File: src/rtl/multi_timer.sv
// N-channel prescaled down-counting timer with sticky per-channel pending flags and one OR-ed interrupt line.
// Reads are combinational and writes are registered; the bus is never stalled, so there is no backpressure.
module multi_timer #(
   parameter int N_CH  = 4,
   parameter int WIDTH = 32,
   parameter int AW    = $clog2(N_CH) + 2
) (
   input  logic            clk,
   input  logic            rst,
   input  logic [AW-1:0]   Addr,
   input  logic            Write_Enabled,
   input  logic [31:0]     Data_In,
   output logic [31:0]     Data_Out,
   output logic [N_CH-1:0] irq_vec,
   output logic            INT_REQ
);

   typedef enum logic [1:0] {IDLE, LOAD, COUNTING, EXPIRE} state_e;

   state_e           state_q   [N_CH];
   state_e           state_d   [N_CH];
   logic             en_q      [N_CH];
   logic             en_d      [N_CH];
   logic [1:0]       mode_q    [N_CH];
   logic [1:0]       mode_d    [N_CH];
   logic             im_q      [N_CH];
   logic             im_d      [N_CH];
   logic [7:0]       psc_q     [N_CH];
   logic [7:0]       psc_d     [N_CH];
   logic [7:0]       psc_lat_q [N_CH];
   logic [7:0]       psc_lat_d [N_CH];
   logic [7:0]       psc_cnt_q [N_CH];
   logic [7:0]       psc_cnt_d [N_CH];
   logic [WIDTH-1:0] preset_q  [N_CH];
   logic [WIDTH-1:0] preset_d  [N_CH];
   logic [WIDTH-1:0] count_q   [N_CH];
   logic [WIDTH-1:0] count_d   [N_CH];
   logic             pend_q    [N_CH];
   logic             pend_d    [N_CH];
   logic             pend_set  [N_CH];
   logic             wr_hit    [N_CH];

   // Channel field kept AW bits wide so a single-channel build (no channel bits) still decodes.
   logic [AW-1:0] sel_ch;
   assign sel_ch = Addr >> 2;

   logic unused_din;
   assign unused_din = ^Data_In;

   always_comb begin
      for (int c = 0; c < N_CH; c++) begin
         state_d[c]   = state_q[c];
         en_d[c]      = en_q[c];
         mode_d[c]    = mode_q[c];
         im_d[c]      = im_q[c];
         psc_d[c]     = psc_q[c];
         psc_lat_d[c] = psc_lat_q[c];
         psc_cnt_d[c] = psc_cnt_q[c];
         preset_d[c]  = preset_q[c];
         count_d[c]   = count_q[c];
         pend_d[c]    = pend_q[c];
         pend_set[c]  = 1'b0;
         wr_hit[c]    = Write_Enabled && (sel_ch == AW'(c));

         if (!en_q[c]) begin
            state_d[c]   = IDLE;
            psc_cnt_d[c] = '0;
         end else begin
            case (state_q[c])
               IDLE: state_d[c] = LOAD;
               LOAD: begin
                  // Prescale is latched here so mid-count PSC writes wait for the next load.
                  count_d[c]   = preset_q[c];
                  psc_cnt_d[c] = '0;
                  psc_lat_d[c] = psc_q[c];
                  state_d[c]   = (preset_q[c] == '0) ? EXPIRE : COUNTING;
               end
               COUNTING: begin
                  if (psc_cnt_q[c] == psc_lat_q[c]) begin
                     psc_cnt_d[c] = '0;
                     if (count_q[c] != '0) count_d[c] = count_q[c] - WIDTH'(1);
                     if (count_q[c] <= WIDTH'(1)) state_d[c] = EXPIRE;
                  end else begin
                     psc_cnt_d[c] = psc_cnt_q[c] + 8'd1;
                  end
               end
               EXPIRE: begin
                  pend_set[c] = 1'b1;
                  if (mode_q[c] == 2'b01) begin
                     state_d[c] = LOAD;
                  end else begin
                     en_d[c]    = 1'b0;
                     state_d[c] = IDLE;
                  end
               end
               default: state_d[c] = IDLE;
            endcase
         end

         // Software writes land after the FSM so a CTRL write beats the one-shot enable clear.
         if (wr_hit[c]) begin
            case (Addr[1:0])
               2'd0: begin
                  en_d[c]   = Data_In[0];
                  mode_d[c] = Data_In[2:1];
                  im_d[c]   = Data_In[3];
                  psc_d[c]  = Data_In[11:4];
               end
               2'd1: preset_d[c] = Data_In[WIDTH-1:0];
               2'd3: if (Data_In[0]) pend_d[c] = 1'b0;
               default: ;
            endcase
         end
         if (pend_set[c]) pend_d[c] = 1'b1;
      end
   end

   always_ff @(posedge clk or negedge rst) begin
      if (!rst) begin
         for (int c = 0; c < N_CH; c++) begin
            state_q[c]   <= IDLE;
            en_q[c]      <= 1'b0;
            mode_q[c]    <= 2'b00;
            im_q[c]      <= 1'b0;
            psc_q[c]     <= '0;
            psc_lat_q[c] <= '0;
            psc_cnt_q[c] <= '0;
            preset_q[c]  <= '0;
            count_q[c]   <= '0;
            pend_q[c]    <= 1'b0;
         end
      end else begin
         for (int c = 0; c < N_CH; c++) begin
            state_q[c]   <= state_d[c];
            en_q[c]      <= en_d[c];
            mode_q[c]    <= mode_d[c];
            im_q[c]      <= im_d[c];
            psc_q[c]     <= psc_d[c];
            psc_lat_q[c] <= psc_lat_d[c];
            psc_cnt_q[c] <= psc_cnt_d[c];
            preset_q[c]  <= preset_d[c];
            count_q[c]   <= count_d[c];
            pend_q[c]    <= pend_d[c];
         end
      end
   end

   always_comb begin
      Data_Out = '0;
      for (int c = 0; c < N_CH; c++) begin
         if (sel_ch == AW'(c)) begin
            case (Addr[1:0])
               2'd0:    Data_Out = {20'b0, psc_q[c], im_q[c], mode_q[c], en_q[c]};
               2'd1:    Data_Out = 32'(preset_q[c]);
               2'd2:    Data_Out = 32'(count_q[c]);
               default: Data_Out = {31'b0, pend_q[c]};
            endcase
         end
      end
   end

   always_comb begin
      irq_vec = '0;
      for (int c = 0; c < N_CH; c++) irq_vec[c] = pend_q[c] & im_q[c];
   end

   assign INT_REQ = |irq_vec;

endmodule
File: config.mk
export PLATFORM = ihp-sg13g2
export DESIGN_NAME = multi_timer
export DESIGN_NICKNAME = d
export VERILOG_FILES = /design/src/rtl/multi_timer.sv
export SDC_FILE = /design/constraint.sdc
export NUM_CORES = 1
export LEC_CHECK = 0
export BUFFER_PORTS_ARGS = -buffer_cell sg13g2_buf_4
export CAP_MARGIN = 20
export CORE_ASPECT_RATIO = 1.75
export CORE_MARGIN = 20
export CORE_UTILIZATION = 62
export DETAILED_ROUTE_END_ITERATION = 7
export MAX_ROUTING_LAYER = Metal4
export PLACE_DENSITY_LB_ADDON = 0.2
export SKIP_LAST_GASP = 1
export SYNTH_ARGS = -nofsm -noshare
export SYNTH_HDL_FRONTEND = slang
export SYNTH_SLANG_ARGS = --single-unit
File: constraint.sdc
create_clock -name clk -period 1.7 [get_ports clk]
set_input_delay 0.085 -clock clk [delete_from_list [all_inputs] [get_ports clk]]
set_output_delay 0.085 -clock clk [all_outputs]
set_load 0.01 [all_outputs]
==> impl_results.md, run 1 <==
- Run status: complete, no violations
- Commonest cells after routing, fill and taps aside: sg13g2_dfrbpq_1 (380), sg13g2_buf_1 (298), sg13g2_mux2_1 (260), sg13g2_o21ai_1 (258), sg13g2_a22oi_1 (171)
- H-tree depth: 3
- RSZ-0062 raised after global routing: yes
- Pin count of the biggest net entering global routing: 9
- Clock-pin slew on the worst setup and hold paths: 30 ps
- Number of tap cells inserted: 0
- Area of the die: between 0.08 and 0.09 mm²
- Data required time at the worst endpoint: 1860 ps
- Fillcell total: 2873
- Global-route wire length before repair: 146200 µm
- Average detailed-routed wire length per instance: 39.63 µm
- Worst hold path class: in -> reg
- Pins over their fanout limit: 0
- Via density: 7.944
- Number of detailed-route iterations in the first pass: 8
- Detailed placer's ending HPWL: 79420 µm
- Final setup fails: 0
- Maximum fanout count along the critical path: 8
- Highest clock rate: between 600 and 700 MHz
- GRT Residual Overflow: 0
- Warning count from the yosys run: 1
- Share of final-layout standard cells stronger than drive strength 1: 0.09120
- Number of cells produced by synthesis: 2346
- Number of distinct standard cells referenced by the synthesized netlist: 35
- DRC: 0
- TritonCTS clock tree: done
- Routed wire length: 100400 µm
- Path type of the worst setup path: reg -> reg
- Floorplan row count: just under 90
- Number of antenna-violating nets in the routed design: 0
- Placer Congestion: 0.7060
- Arrival time of data at the critical path endpoint: 1760 ps
- Number of DRC violations after detailed-routing iteration 0: 1799
- Cell leakage power: 1.531 µW
- Number of primary I/O pins: 76
- Total vias in the final route: 20.12k
- Post-synthesis sequential area ratio: 0.4669
- Core Footprint: 0.06371 mm²
- CTS buffer count: 57
- Number of endpoints with negative hold slack in the final report: 0
- Number of buffers inserted by port buffering: 75
- Number of maximum-capacitance constraint violations: 0
- Post-Place Cells: 2448
- Nets: 2573
- Initial standard-cell utilization of the core: 0.6260
- Cell area after technology mapping: 0.03988 mm²
- Clk sinks: 380
- Vias in the first global route: 18.50k
- Post-Synthesis Net Count: 2385
- Critical Path End Type: register
- Signed area change from the synthesized netlist to the final layout: 10.85%
- Maximum ir drop on the vdd rail: 11.93 mV
- Leading cell type in the layout, fill and taps excluded: sg13g2_dfrbpq_1
- Total power of the final layout: between 30000 and 40000 µW
- Count of placed standard cells in the final layout, fillers left out: 2533
- Hold Slack: between 30 and 40 ps
- Dominant register cell in the synthesized netlist: sg13g2_dfrbpq_1
- Post-route fraction of the period consumed by the critical path: 0.9437
- # diodes: 0
- All-layer global routing usage: 0.2043
- Max-slew headroom: 0.8154
- P per Cell Area: 761.7 mW/mm²
- Minimum setup slack after placement: 1.466 ps
- Worst Setup Slack, final: 95.72 ps
- Buffer cell driving the clock tree root: sg13g2_buf_16
- Tmin final: ~1600 ps
- Post-synthesis register bit count: between 300 and 400
- Initial antenna violation count: 0
- Startpoint type of the worst setup path: register
- Buffer depth of the longest clock path: 3
- Chip width: 231.7 µm
- Clk_skew: 10.67 ps
- Skew-Pair Late Insertion Delay: 290 ps
- Die height: 375.5 µm
- Measured slew at the worst slew-check pin: 462.8 ps
- Final number of max-transition violations: 0
- Synthesized area per cell: between 15 and 20 µm²
logic make-up after synthesis:
kind of cell,count (synthesis),share of synthesized area
multiplexers,283,0.1403
AND/OR/NAND/NOR,575,0.1344
XOR/XNOR,47,0.01711
AO/OA/AOI/OAI,639,0.1592
buffers and inverters,422,0.08205
flip-flops,380,0.4669
repair_timing:
| action | 4_1_cts | 5_1_grt |
|---|---|---|
| pin swaps | 0 | 8 |
| setup buffers | 0 | 9 |
| hold endpoints to repair | 22 | 8 |
| endpoints found under the setup margin | 1 | 58 |
| hold buffers | 12 | 6 |
| resized for setup | 1 | 14 |
power by group:
| part | internal (µW) | total (µW) | switching, µW |
|---|---|---|---|
| logic | 3430 | 7830 | 4410 |
| registers | 16000 | 18300 | 2270 |
| clock network | 4880 | 7550 | 2670 |
Yosys cell counts (43+ instances only):
cell type        number  area (µm²)
sg13g2_nand2_1      102       740.3
sg13g2_inv_1         93       506.2
sg13g2_mux2_1       260        4717
sg13g2_a21oi_1      154        1397
sg13g2_a22oi_1      171        1855
sg13g2_dfrbpq_1     380       18620
sg13g2_o21ai_1      258        2341
sg13g2_buf_1        247        1793
sg13g2_nand3_1       57       517.1
sg13g2_and2_1        43       390.1
sg13g2_nor2_1       106       769.3
sg13g2_nor3_1        64       580.6
sg13g2_buf_2         54       489.9
sg13g2_nor4_1        55       598.8
stage by stage:
stage / util / area (µm²) / TNS, ps
after floorplan: - / 39880 / 0
after global routing: 0.6939 / 44200 / -17.77
final: 0.6939 / 44200 / 0
after detailed placement: 0.6451 / 41100 / 0
after global placement: 0.6450 / 41090 / 0
after CTS: 0.6891 / 43900 / 0
state kept, by name, indices dropped and copies added, names as in the netlist:
signal,cells
psc_q,32
psc_cnt_q,32
mode_q,8
preset_q,128
pend_q,4
im_q,4
psc_lat_q,32
en_q,4
state_q,8
count_q,128
worst paths after layout:
check                        startpoint  cells after the start      endpoint  slack (ps)
min in group asynchronous           rst                      3    state_q[1]         230
max in group asynchronous           rst                      4     mode_q[2]         970
setup / recovery            count_q[86]                      9   count_q[82]         100
hold reg to reg            count_q[107]                      2  count_q[107]         320
hold / removal              Data_In[21]                      2  preset_q[53]          40
setup reg to reg            count_q[86]                      9   count_q[82]         100
critical path, stage by stage, from the launching register on:
cell	delay, ps
sg13g2_dfrbpq_1	210
sg13g2_or3_1	220
sg13g2_nor4_1	230
sg13g2_and3_1	220
sg13g2_a22oi_1	110
sg13g2_buf_8	110
sg13g2_buf_2	90
sg13g2_buf_2	120
sg13g2_o21ai_1	100
sg13g2_a21oi_1	50
layer usage:
| layer | part of all wire | wire length, µm | vias to the layer above | track usage |
|---|---|---|---|---|
| Metal5 | 0 | 0 | - | - |
| Metal4 | 0.14 | 13660 | 0 | 0.03264 |
| Metal3 | 0.39 | 38980 | 1496 | 0.1976 |
| Metal2 | 0.48 | 47730 | 9553 | 0.3844 |
| Metal1 | - | - | 9073 | - |
layout make-up:
type	count	area [µm²]	share of cell area
Inverter	93	506.2	0.01145
Sequential cell	380	18620	0.4211
Timing Repair Buffer	458	4353	0.09847
Clock buffer	57	2586	0.05849
Clock inverter	1	10.89	0.0002463
Multi-Input combinational cell	1544	18130	0.4102
Note: power is estimated with default switching activity, not from simulation.
==> run 2, diff against run 1 <==
CORE_UTILIZATION = 63   (was 62)
CTS_BUF_LIST = sg13g2_buf_8   (was default)
==> impl_results.md, run 2 (synthesized netlist as in run 1, its figures left out) <==
- Path type of the worst setup path: reg -> reg (unchanged)
- Worst hold path depth: 2 (unchanged)
- All-layer global routing usage: 0.2046 (was 0.2043)
- Count of cells along the worst register-to-register path: 7 (was 9)
- Routed wire length: 98110 µm (was 100400 µm)
- Maximum ir drop on the vdd rail: 15.78 mV (was 11.93 mV)
- Core Footprint: 0.06235 mm² (was 0.06371 mm²)
- Skew-Pair Late Insertion Delay: 320 ps (was 290 ps)
- Nets: 2562 (was 2573)
- Area of the die: 0.08582 mm² (was 0.08701 mm²)
- CTS buffer count: 57 (unchanged)
- H-tree depth: 3 (unchanged)
- Number of logic stages on the critical path including buffering: 7 (was 9)
- Total power of the final layout: 30550 µW (was 33670 µW)
- Clk sinks: 380 (unchanged)
- Buffer cell driving the clock tree root: sg13g2_buf_8 (was sg13g2_buf_16)
- GR Util Metal4: 0.03173 (was 0.03264)
- Number of antenna-violating nets in the routed design: 0 (unchanged)
- Start point of the critical path: psc_cnt_q[26] (was count_q[86])
- Finished layout cell area: 0.04281 mm² (was 0.04420 mm²)
- Largest registers: count_q (128), preset_q (128) (unchanged)
- Final number of max-transition violations: 0 (unchanged)
- Post-route fraction of the period consumed by the critical path: 0.9558 (was 0.9437)
- Initial standard-cell utilization of the core: 0.6396 (was 0.6260)
- Vias in the first global route: 18.38k (was 18.50k)
- Cell with the largest stage delay on the worst path: sg13g2_nor4_2 (was sg13g2_nor4_1)
- Detailed placer's ending HPWL: 77630 µm (was 79420 µm)
- Critical Path End Type: register (unchanged)
- GR Util Metal2: 0.3771 (was 0.3844)
- Via density: 7.781 (was 7.944)
- GRT Residual Overflow: 0 (unchanged)
- Number of endpoints with negative hold slack in the final report: 0 (unchanged)
- Data required time at the worst endpoint: 1880 ps (was 1860 ps)
- Number of tap cells inserted: 0 (unchanged)
- TritonCTS clock tree: done (unchanged)
- Maximum fanout count along the critical path: 8 (unchanged)
- Reg2Reg Setup Slack: 80 ps (was 100 ps)
- Total vias in the final route: 19.62k (was 20.12k)
- Commonest cells after routing, fill and taps aside: sg13g2_dfrbpq_1 (380), sg13g2_buf_1 (286), sg13g2_mux2_1 (260), sg13g2_o21ai_1 (258), sg13g2_a22oi_1 (171) (was sg13g2_dfrbpq_1 (380), sg13g2_buf_1 (298), sg13g2_mux2_1 (260), sg13g2_o21ai_1 (258), sg13g2_a22oi_1 (171))
- Number of maximum-capacitance constraint violations: 0 (unchanged)
- Leading cell type in the layout, fill and taps excluded: sg13g2_dfrbpq_1 (unchanged)
- DRC: 0 (unchanged)
- Worst hold path class: in -> reg (unchanged)
- Highest clock rate: 615.4 MHz (was 623.3 MHz)
- Kind of cell with the highest combined delay on the critical path: simple AND/OR/NAND/NOR gates (unchanged)
- Number of detailed-route iterations in the first pass: 5 (was 8)
- Measured slew at the worst slew-check pin: 526.4 ps (was 462.8 ps)
- Average detailed-routed wire length per instance: 38.90 µm (was 39.63 µm)
- Number of primary I/O pins: 76 (unchanged)
- CP peak stage delay: 240 ps (was 230 ps)
- Share of final-layout standard cells stronger than drive strength 1: 0.08327 (was 0.09120)
- Cell leakage power: 1.497 µW (was 1.531 µW)
- Max-slew headroom: 0.7901 (was 0.8154)
- Pin count of the biggest net entering global routing: 9 (unchanged)
- Pins over their fanout limit: 0 (unchanged)
- Global route hottest layer: Metal2 (unchanged)
- Run status: complete, no violations (unchanged)
- Arrival time of data at the critical path endpoint: 1810 ps (was 1760 ps)
- Setup Total Neg Slack: 0 ps (unchanged)
- Clk_skew: 14.87 ps (was 10.67 ps)
- Chip width: 230.2 µm (was 231.7 µm)
- Placer Congestion: 0.7097 (was 0.7060)
- Floorplan row count: 87 (was 88)
- Number of buffers inserted by port buffering: 75 (unchanged)
- Clock-pin slew on the worst setup and hold paths: 40 ps (was 30 ps)
- Worst r2r dst: count_q[112] (was count_q[82])
- End of the critical path: count_q[112] (was count_q[82])
- # diodes: 0 (unchanged)
- Final setup fails: 0 (unchanged)
- Buffers plus inverters on the worst setup path: 1 (was 3)
- Global-route wire length before repair: 143300 µm (was 146200 µm)
- Most numerous cell on the critical path: sg13g2_o21ai_1 (was sg13g2_buf_2)
- Buffer depth of the longest clock path: 3 (unchanged)
- Startpoint type of the worst setup path: register (unchanged)
- Placement Cell Area: 0.04090 mm² (was 0.04110 mm²)
- Worst-path cell chain: xor2_1, nor4_2, a21o_1, nand3_1, buf_1, o21ai_1, o21ai_1 (was or3_1, nor4_1, and3_1, a22oi_1, buf_8, buf_2, buf_2, o21ai_1, a21oi_1)
- P per Cell Area: 713.7 mW/mm² (was 761.7 mW/mm²)
- Initial antenna violation count: 0 (unchanged)
- RSZ-0062 raised after global routing: yes (unchanged)
- GRT Metal3 Usage: 0.2048 (was 0.1976)
- Die height: 372.8 µm (was 375.5 µm)
- Number of DRC violations after detailed-routing iteration 0: 1970 (was 1799)
- R2R Path Start: psc_cnt_q[26] (was count_q[86])
- Signed area change from the synthesized netlist to the final layout: 7.343% (was 10.85%)
- Tmin final: 1625 ps (was 1604 ps)
==> run 2: cell count changes in the layout (fill, tap and decap cells not counted), sizes merged <==
cell	previous run	this run
buf	497	475
dlygate4sd3	18	29
==> run 2: repair_timing <==
item	4_1_cts	5_1_grt
resized for setup	0	4
hold buffers	23	6
setup buffers	0	3
setup endpoints to repair	0	47
hold endpoints to repair	84	12
==> run 2: worst reg2reg max path, stage by stage, from the launching register on <==
cell             delay (ps)
sg13g2_dfrbpq_1         220
sg13g2_xor2_1           130
sg13g2_nor4_2           240
sg13g2_a21o_1           200
sg13g2_nand3_1          230
sg13g2_buf_1            230
sg13g2_o21ai_1          150
sg13g2_o21ai_1           80
==> run 2: cell type report <==
cell class / instances / area [µm²]
inverters: 93 / 506.2
clock buffers: 57 / 1344
clock inverters: 1 / 10.89
fillers: 2828 / 19540
flip-flops and latches: 380 / 18620
repair buffers: 447 / 4295
multi-input cells: 1544 / 18040
==> run 2: how the worst min path moves through the flow <==
stage	to	start	slack, ps
6_report	preset_q[71]	Data_In[7]	40
5_1_grt	psc_q[29]	Data_In[9]	2
4_1_cts	mode_q[3]	Data_In[2]	4
3_5_place_dp	preset_q[77]	Data_In[13]	290
3_3_place_gp	preset_q[77]	Data_In[13]	290
2_1_floorplan	count_q[0]	rst	180
==> run 2: report_power, final <==
group / internal (µW) / total (µW) / switching, µW
Combinational: 3340 / 7590 / 4250
Clock: 2480 / 4710 / 2230
Sequential: 16000 / 18300 / 2260
Total: 21800 / 30600 / 8740
==> run 2: metrics by stage <==
stage	hold WS, ps	instances	utilization	setup slack [ps]
2_1_floorplan	180.6	2346	-	276.8
3_3_place_gp	286.0	2432	0.6559	120.9
3_5_place_dp	290.8	2432	0.6559	102.1
4_1_cts	4.306	2513	0.6837	78.57
5_1_grt	1.885	2522	0.6865	-19.61
6_report	41.22	2522	0.6865	75.09
==> run 2: routing by layer <==
| layer | wire [µm] | up-vias |
|---|---|---|
| Metal1 | - | 9051 |
| Metal2 | 46420 | 9189 |
| Metal3 | 38840 | 1384 |
| Metal4 | 12850 | 0 |
| Metal5 | 0 | - |
==> run 3, diff against run 2 <==
SETUP_SLACK_MARGIN = 0.3   (was default)
SLEW_MARGIN = 20   (was default)
==> impl_results.md, run 3 (synthesized netlist as in run 1, its figures left out) <==
- Total power of the final layout: 32400 µW (was 30550 µW)
- Total vias in the final route: 21.00k (was 19.62k)
- DRC: 0 (unchanged)
- P per Cell Area: 703.3 mW/mm² (was 713.7 mW/mm²)
- Commonest cells after routing, fill and taps aside: sg13g2_buf_1 (367), sg13g2_dfrbpq_1 (292), sg13g2_mux2_1 (260), sg13g2_o21ai_1 (258), sg13g2_a22oi_1 (171) (was sg13g2_dfrbpq_1 (380), sg13g2_buf_1 (286), sg13g2_mux2_1 (260), sg13g2_o21ai_1 (258), sg13g2_a22oi_1 (171))
- Core Footprint: 0.06235 mm² (unchanged)
- Finished layout cell area: 0.04607 mm² (was 0.04281 mm²)
- Number of DRC violations after detailed-routing iteration 0: 2044 (was 1970)
- Pins over their fanout limit: 0 (unchanged)
- Critical Path End Type: register (unchanged)
- TritonCTS clock tree: done (unchanged)
- Signed area change from the synthesized netlist to the final layout: 15.54% (was 7.343%)
- Maximum ir drop on the vdd rail: 26.98 mV (was 15.78 mV)
- Global-route wire length before repair: 145200 µm (was 143300 µm)
- Number of tap cells inserted: 0 (unchanged)
- Die height: 372.8 µm (unchanged)
- Clock-pin slew on the worst setup and hold paths: 30 ps (was 40 ps)
- Pin count of the biggest net entering global routing: 9 (unchanged)
- Placement Cell Area: 0.04101 mm² (was 0.04090 mm²)
- Initial antenna violation count: 0 (unchanged)
- Vias in the first global route: 18.67k (was 18.38k)
- Final number of max-transition violations: 0 (unchanged)
- Final setup fails: 0 (unchanged)
- Metal2 layer wirelength in the final routing: 49580 µm (was 46420 µm)
- Max-slew headroom: 0.7684 (was 0.7901)
- Clk_skew: 14.05 ps (was 14.87 ps)
- GRT Residual Overflow: 0 (unchanged)
- H-tree depth: 3 (unchanged)
- Total length of routed Metal4 wires: 14730 µm (was 12850 µm)
- Clk sinks: 380 (unchanged)
- Tmin final: 1521 ps (was 1625 ps)
- Data required time at the worst endpoint: 1890 ps (was 1880 ps)
- Path type of the worst setup path: reg -> reg (unchanged)
- Floorplan row count: 87 (unchanged)
- Measured slew at the worst slew-check pin: 580.8 ps (was 526.4 ps)
- Buffer depth of the longest clock path: 3 (unchanged)
- Leading cell type in the layout, fill and taps excluded: sg13g2_buf_1 (was sg13g2_dfrbpq_1)
- Maximum fanout count along the critical path: 7 (was 8)
- Number of maximum-capacitance constraint violations: 0 (unchanged)
- Metal3 wire length: 39750 µm (was 38840 µm)
- Number of primary I/O pins: 76 (unchanged)
- Number of antenna-violating nets in the routed design: 0 (unchanged)
- Share of final-layout standard cells stronger than drive strength 1: 0.1930 (was 0.08327)
- Switching share of total power: 0.2928 (was 0.2862)
- Number of detailed-route iterations in the first pass: 6 (was 5)
- Number of endpoints with negative hold slack in the final report: 0 (unchanged)
- Via density: 7.734 (was 7.781)
- Cell leakage power: 1.382 µW (was 1.497 µW)
- Setup Total Neg Slack: 0 ps (unchanged)
- Worst hold path class: in -> reg (unchanged)
- Buffer cell driving the clock tree root: sg13g2_buf_8 (unchanged)
- Routed wire length: 104100 µm (was 98110 µm)
- All-layer global routing usage: 0.2074 (was 0.2046)
- CTS buffer count: 57 (unchanged)
- Initial standard-cell utilization of the core: 0.6396 (unchanged)
- Net Sw Power: 9488 µW (was 8742 µW)
- Post-route fraction of the period consumed by the critical path: 0.8949 (was 0.9558)
- Logic gate share of total power: 0.284 (was 0.249)
- Internal power of the cells: 22910 µW (was 21810 µW)
- Clock network fraction of total power: 0.146 (was 0.154)
- Run status: complete, no violations (unchanged)
- Startpoint type of the worst setup path: register (unchanged)
- Average detailed-routed wire length per instance: 38.32 µm (was 38.90 µm)
- Largest registers: count_q (128), preset_q (128) (unchanged)
- Chip width: 230.2 µm (unchanged)
- Arrival time of data at the critical path endpoint: 1710 ps (was 1810 ps)
- Area of the die: 0.08582 mm² (unchanged)
- Highest clock rate: 657.3 MHz (was 615.4 MHz)
- Number of buffers inserted by port buffering: 75 (unchanged)
- Part of the total power dissipated in sequential elements: 0.570 (was 0.597)
- # diodes: 0 (unchanged)
- RSZ-0062 raised after global routing: yes (unchanged)
- Nets: 2755 (was 2562)
- Placer Congestion: 0.7353 (was 0.7097)
- Detailed placer's ending HPWL: 77990 µm (was 77630 µm)
- Skew-Pair Late Insertion Delay: 320 ps (about the same)
==> run 3: power groups by stage <==
stage               logic [µW]  registers, µW  clock network, µW
global placement          7130          18200                  0
finish                    9200          18500               4740
floorplan                 6200          16900                  0
CTS                       7740          18300               4690
detailed placement        7370          18300                  0
global route              9880          18600               5020
==> run 3: per-stage QoR <==
step           std cells  hold WS (ps)    util  setup slack [ps]
6_report            2715         27.78  0.7390             178.6
5_1_grt             2715         1.381  0.7390             115.2
4_1_cts             2567         1.303  0.6984             264.0
3_5_place_dp        2438         287.0  0.6577            -38.13
3_3_place_gp        2438         291.2  0.6577            -50.61
2_1_floorplan       2346         180.6       -             302.0
==> run 3: final cells by class <==
type                            instances  area, µm²
Multi-Input combinational cell       1544      18660
Fill cell                            2521      16280
Inverter                               93      517.1
Sequential cell                       380      18780
Timing Repair Buffer                  640       6764
Clock buffer                           57       1344
Clock inverter                          1      10.89
==> run 3: worst paths after layout <==
path,startpoint,to,slack (ps),cells past startpoint
min in group asynchronous,rst,preset_q[118],130,2
max reg2reg,count_q[33],count_q[37],180,10
min reg2reg,psc_cnt_q[20],psc_cnt_q[20],310,1
max,count_q[33],count_q[37],180,10
max in group asynchronous,rst,psc_lat_q[18],980,5
min,Data_In[0],en_q[1],30,3
==> run 3: critical path: stages, from the launching register on <==
cell and delay, ps:
sg13g2_dfrbpq_2 200, sg13g2_nor4_2 210, sg13g2_buf_1 130, sg13g2_nand4_1 110, sg13g2_buf_2 130, sg13g2_nor4_2 140, sg13g2_nor3_1 80, sg13g2_buf_2 130
sg13g2_buf_2 120, sg13g2_o21ai_1 60, sg13g2_a22oi_1 80
==> run 3: what timing repair did <==
action | 4_1_cts | 5_1_grt
hold endpoints to repair | 82 | 18
gates resized for setup | 105 | 269
cloned | 0 | 0
pin swaps | 56 | 133
hold buffers | 22 | 4
endpoints found under the setup margin | 155 | 181
setup buffers | 49 | 144
==> run 3: per-layer routing <==
| layer | track usage | up-vias | part of all wire |
|---|---|---|---|
| Metal1 | - | 9447 | - |
| Metal2 | 0.3813 | 9899 | 0.48 |
| Metal3 | 0.2053 | 1651 | 0.38 |
| Metal4 | 0.03596 | 0 | 0.14 |
| Metal5 | - | - | 0 |
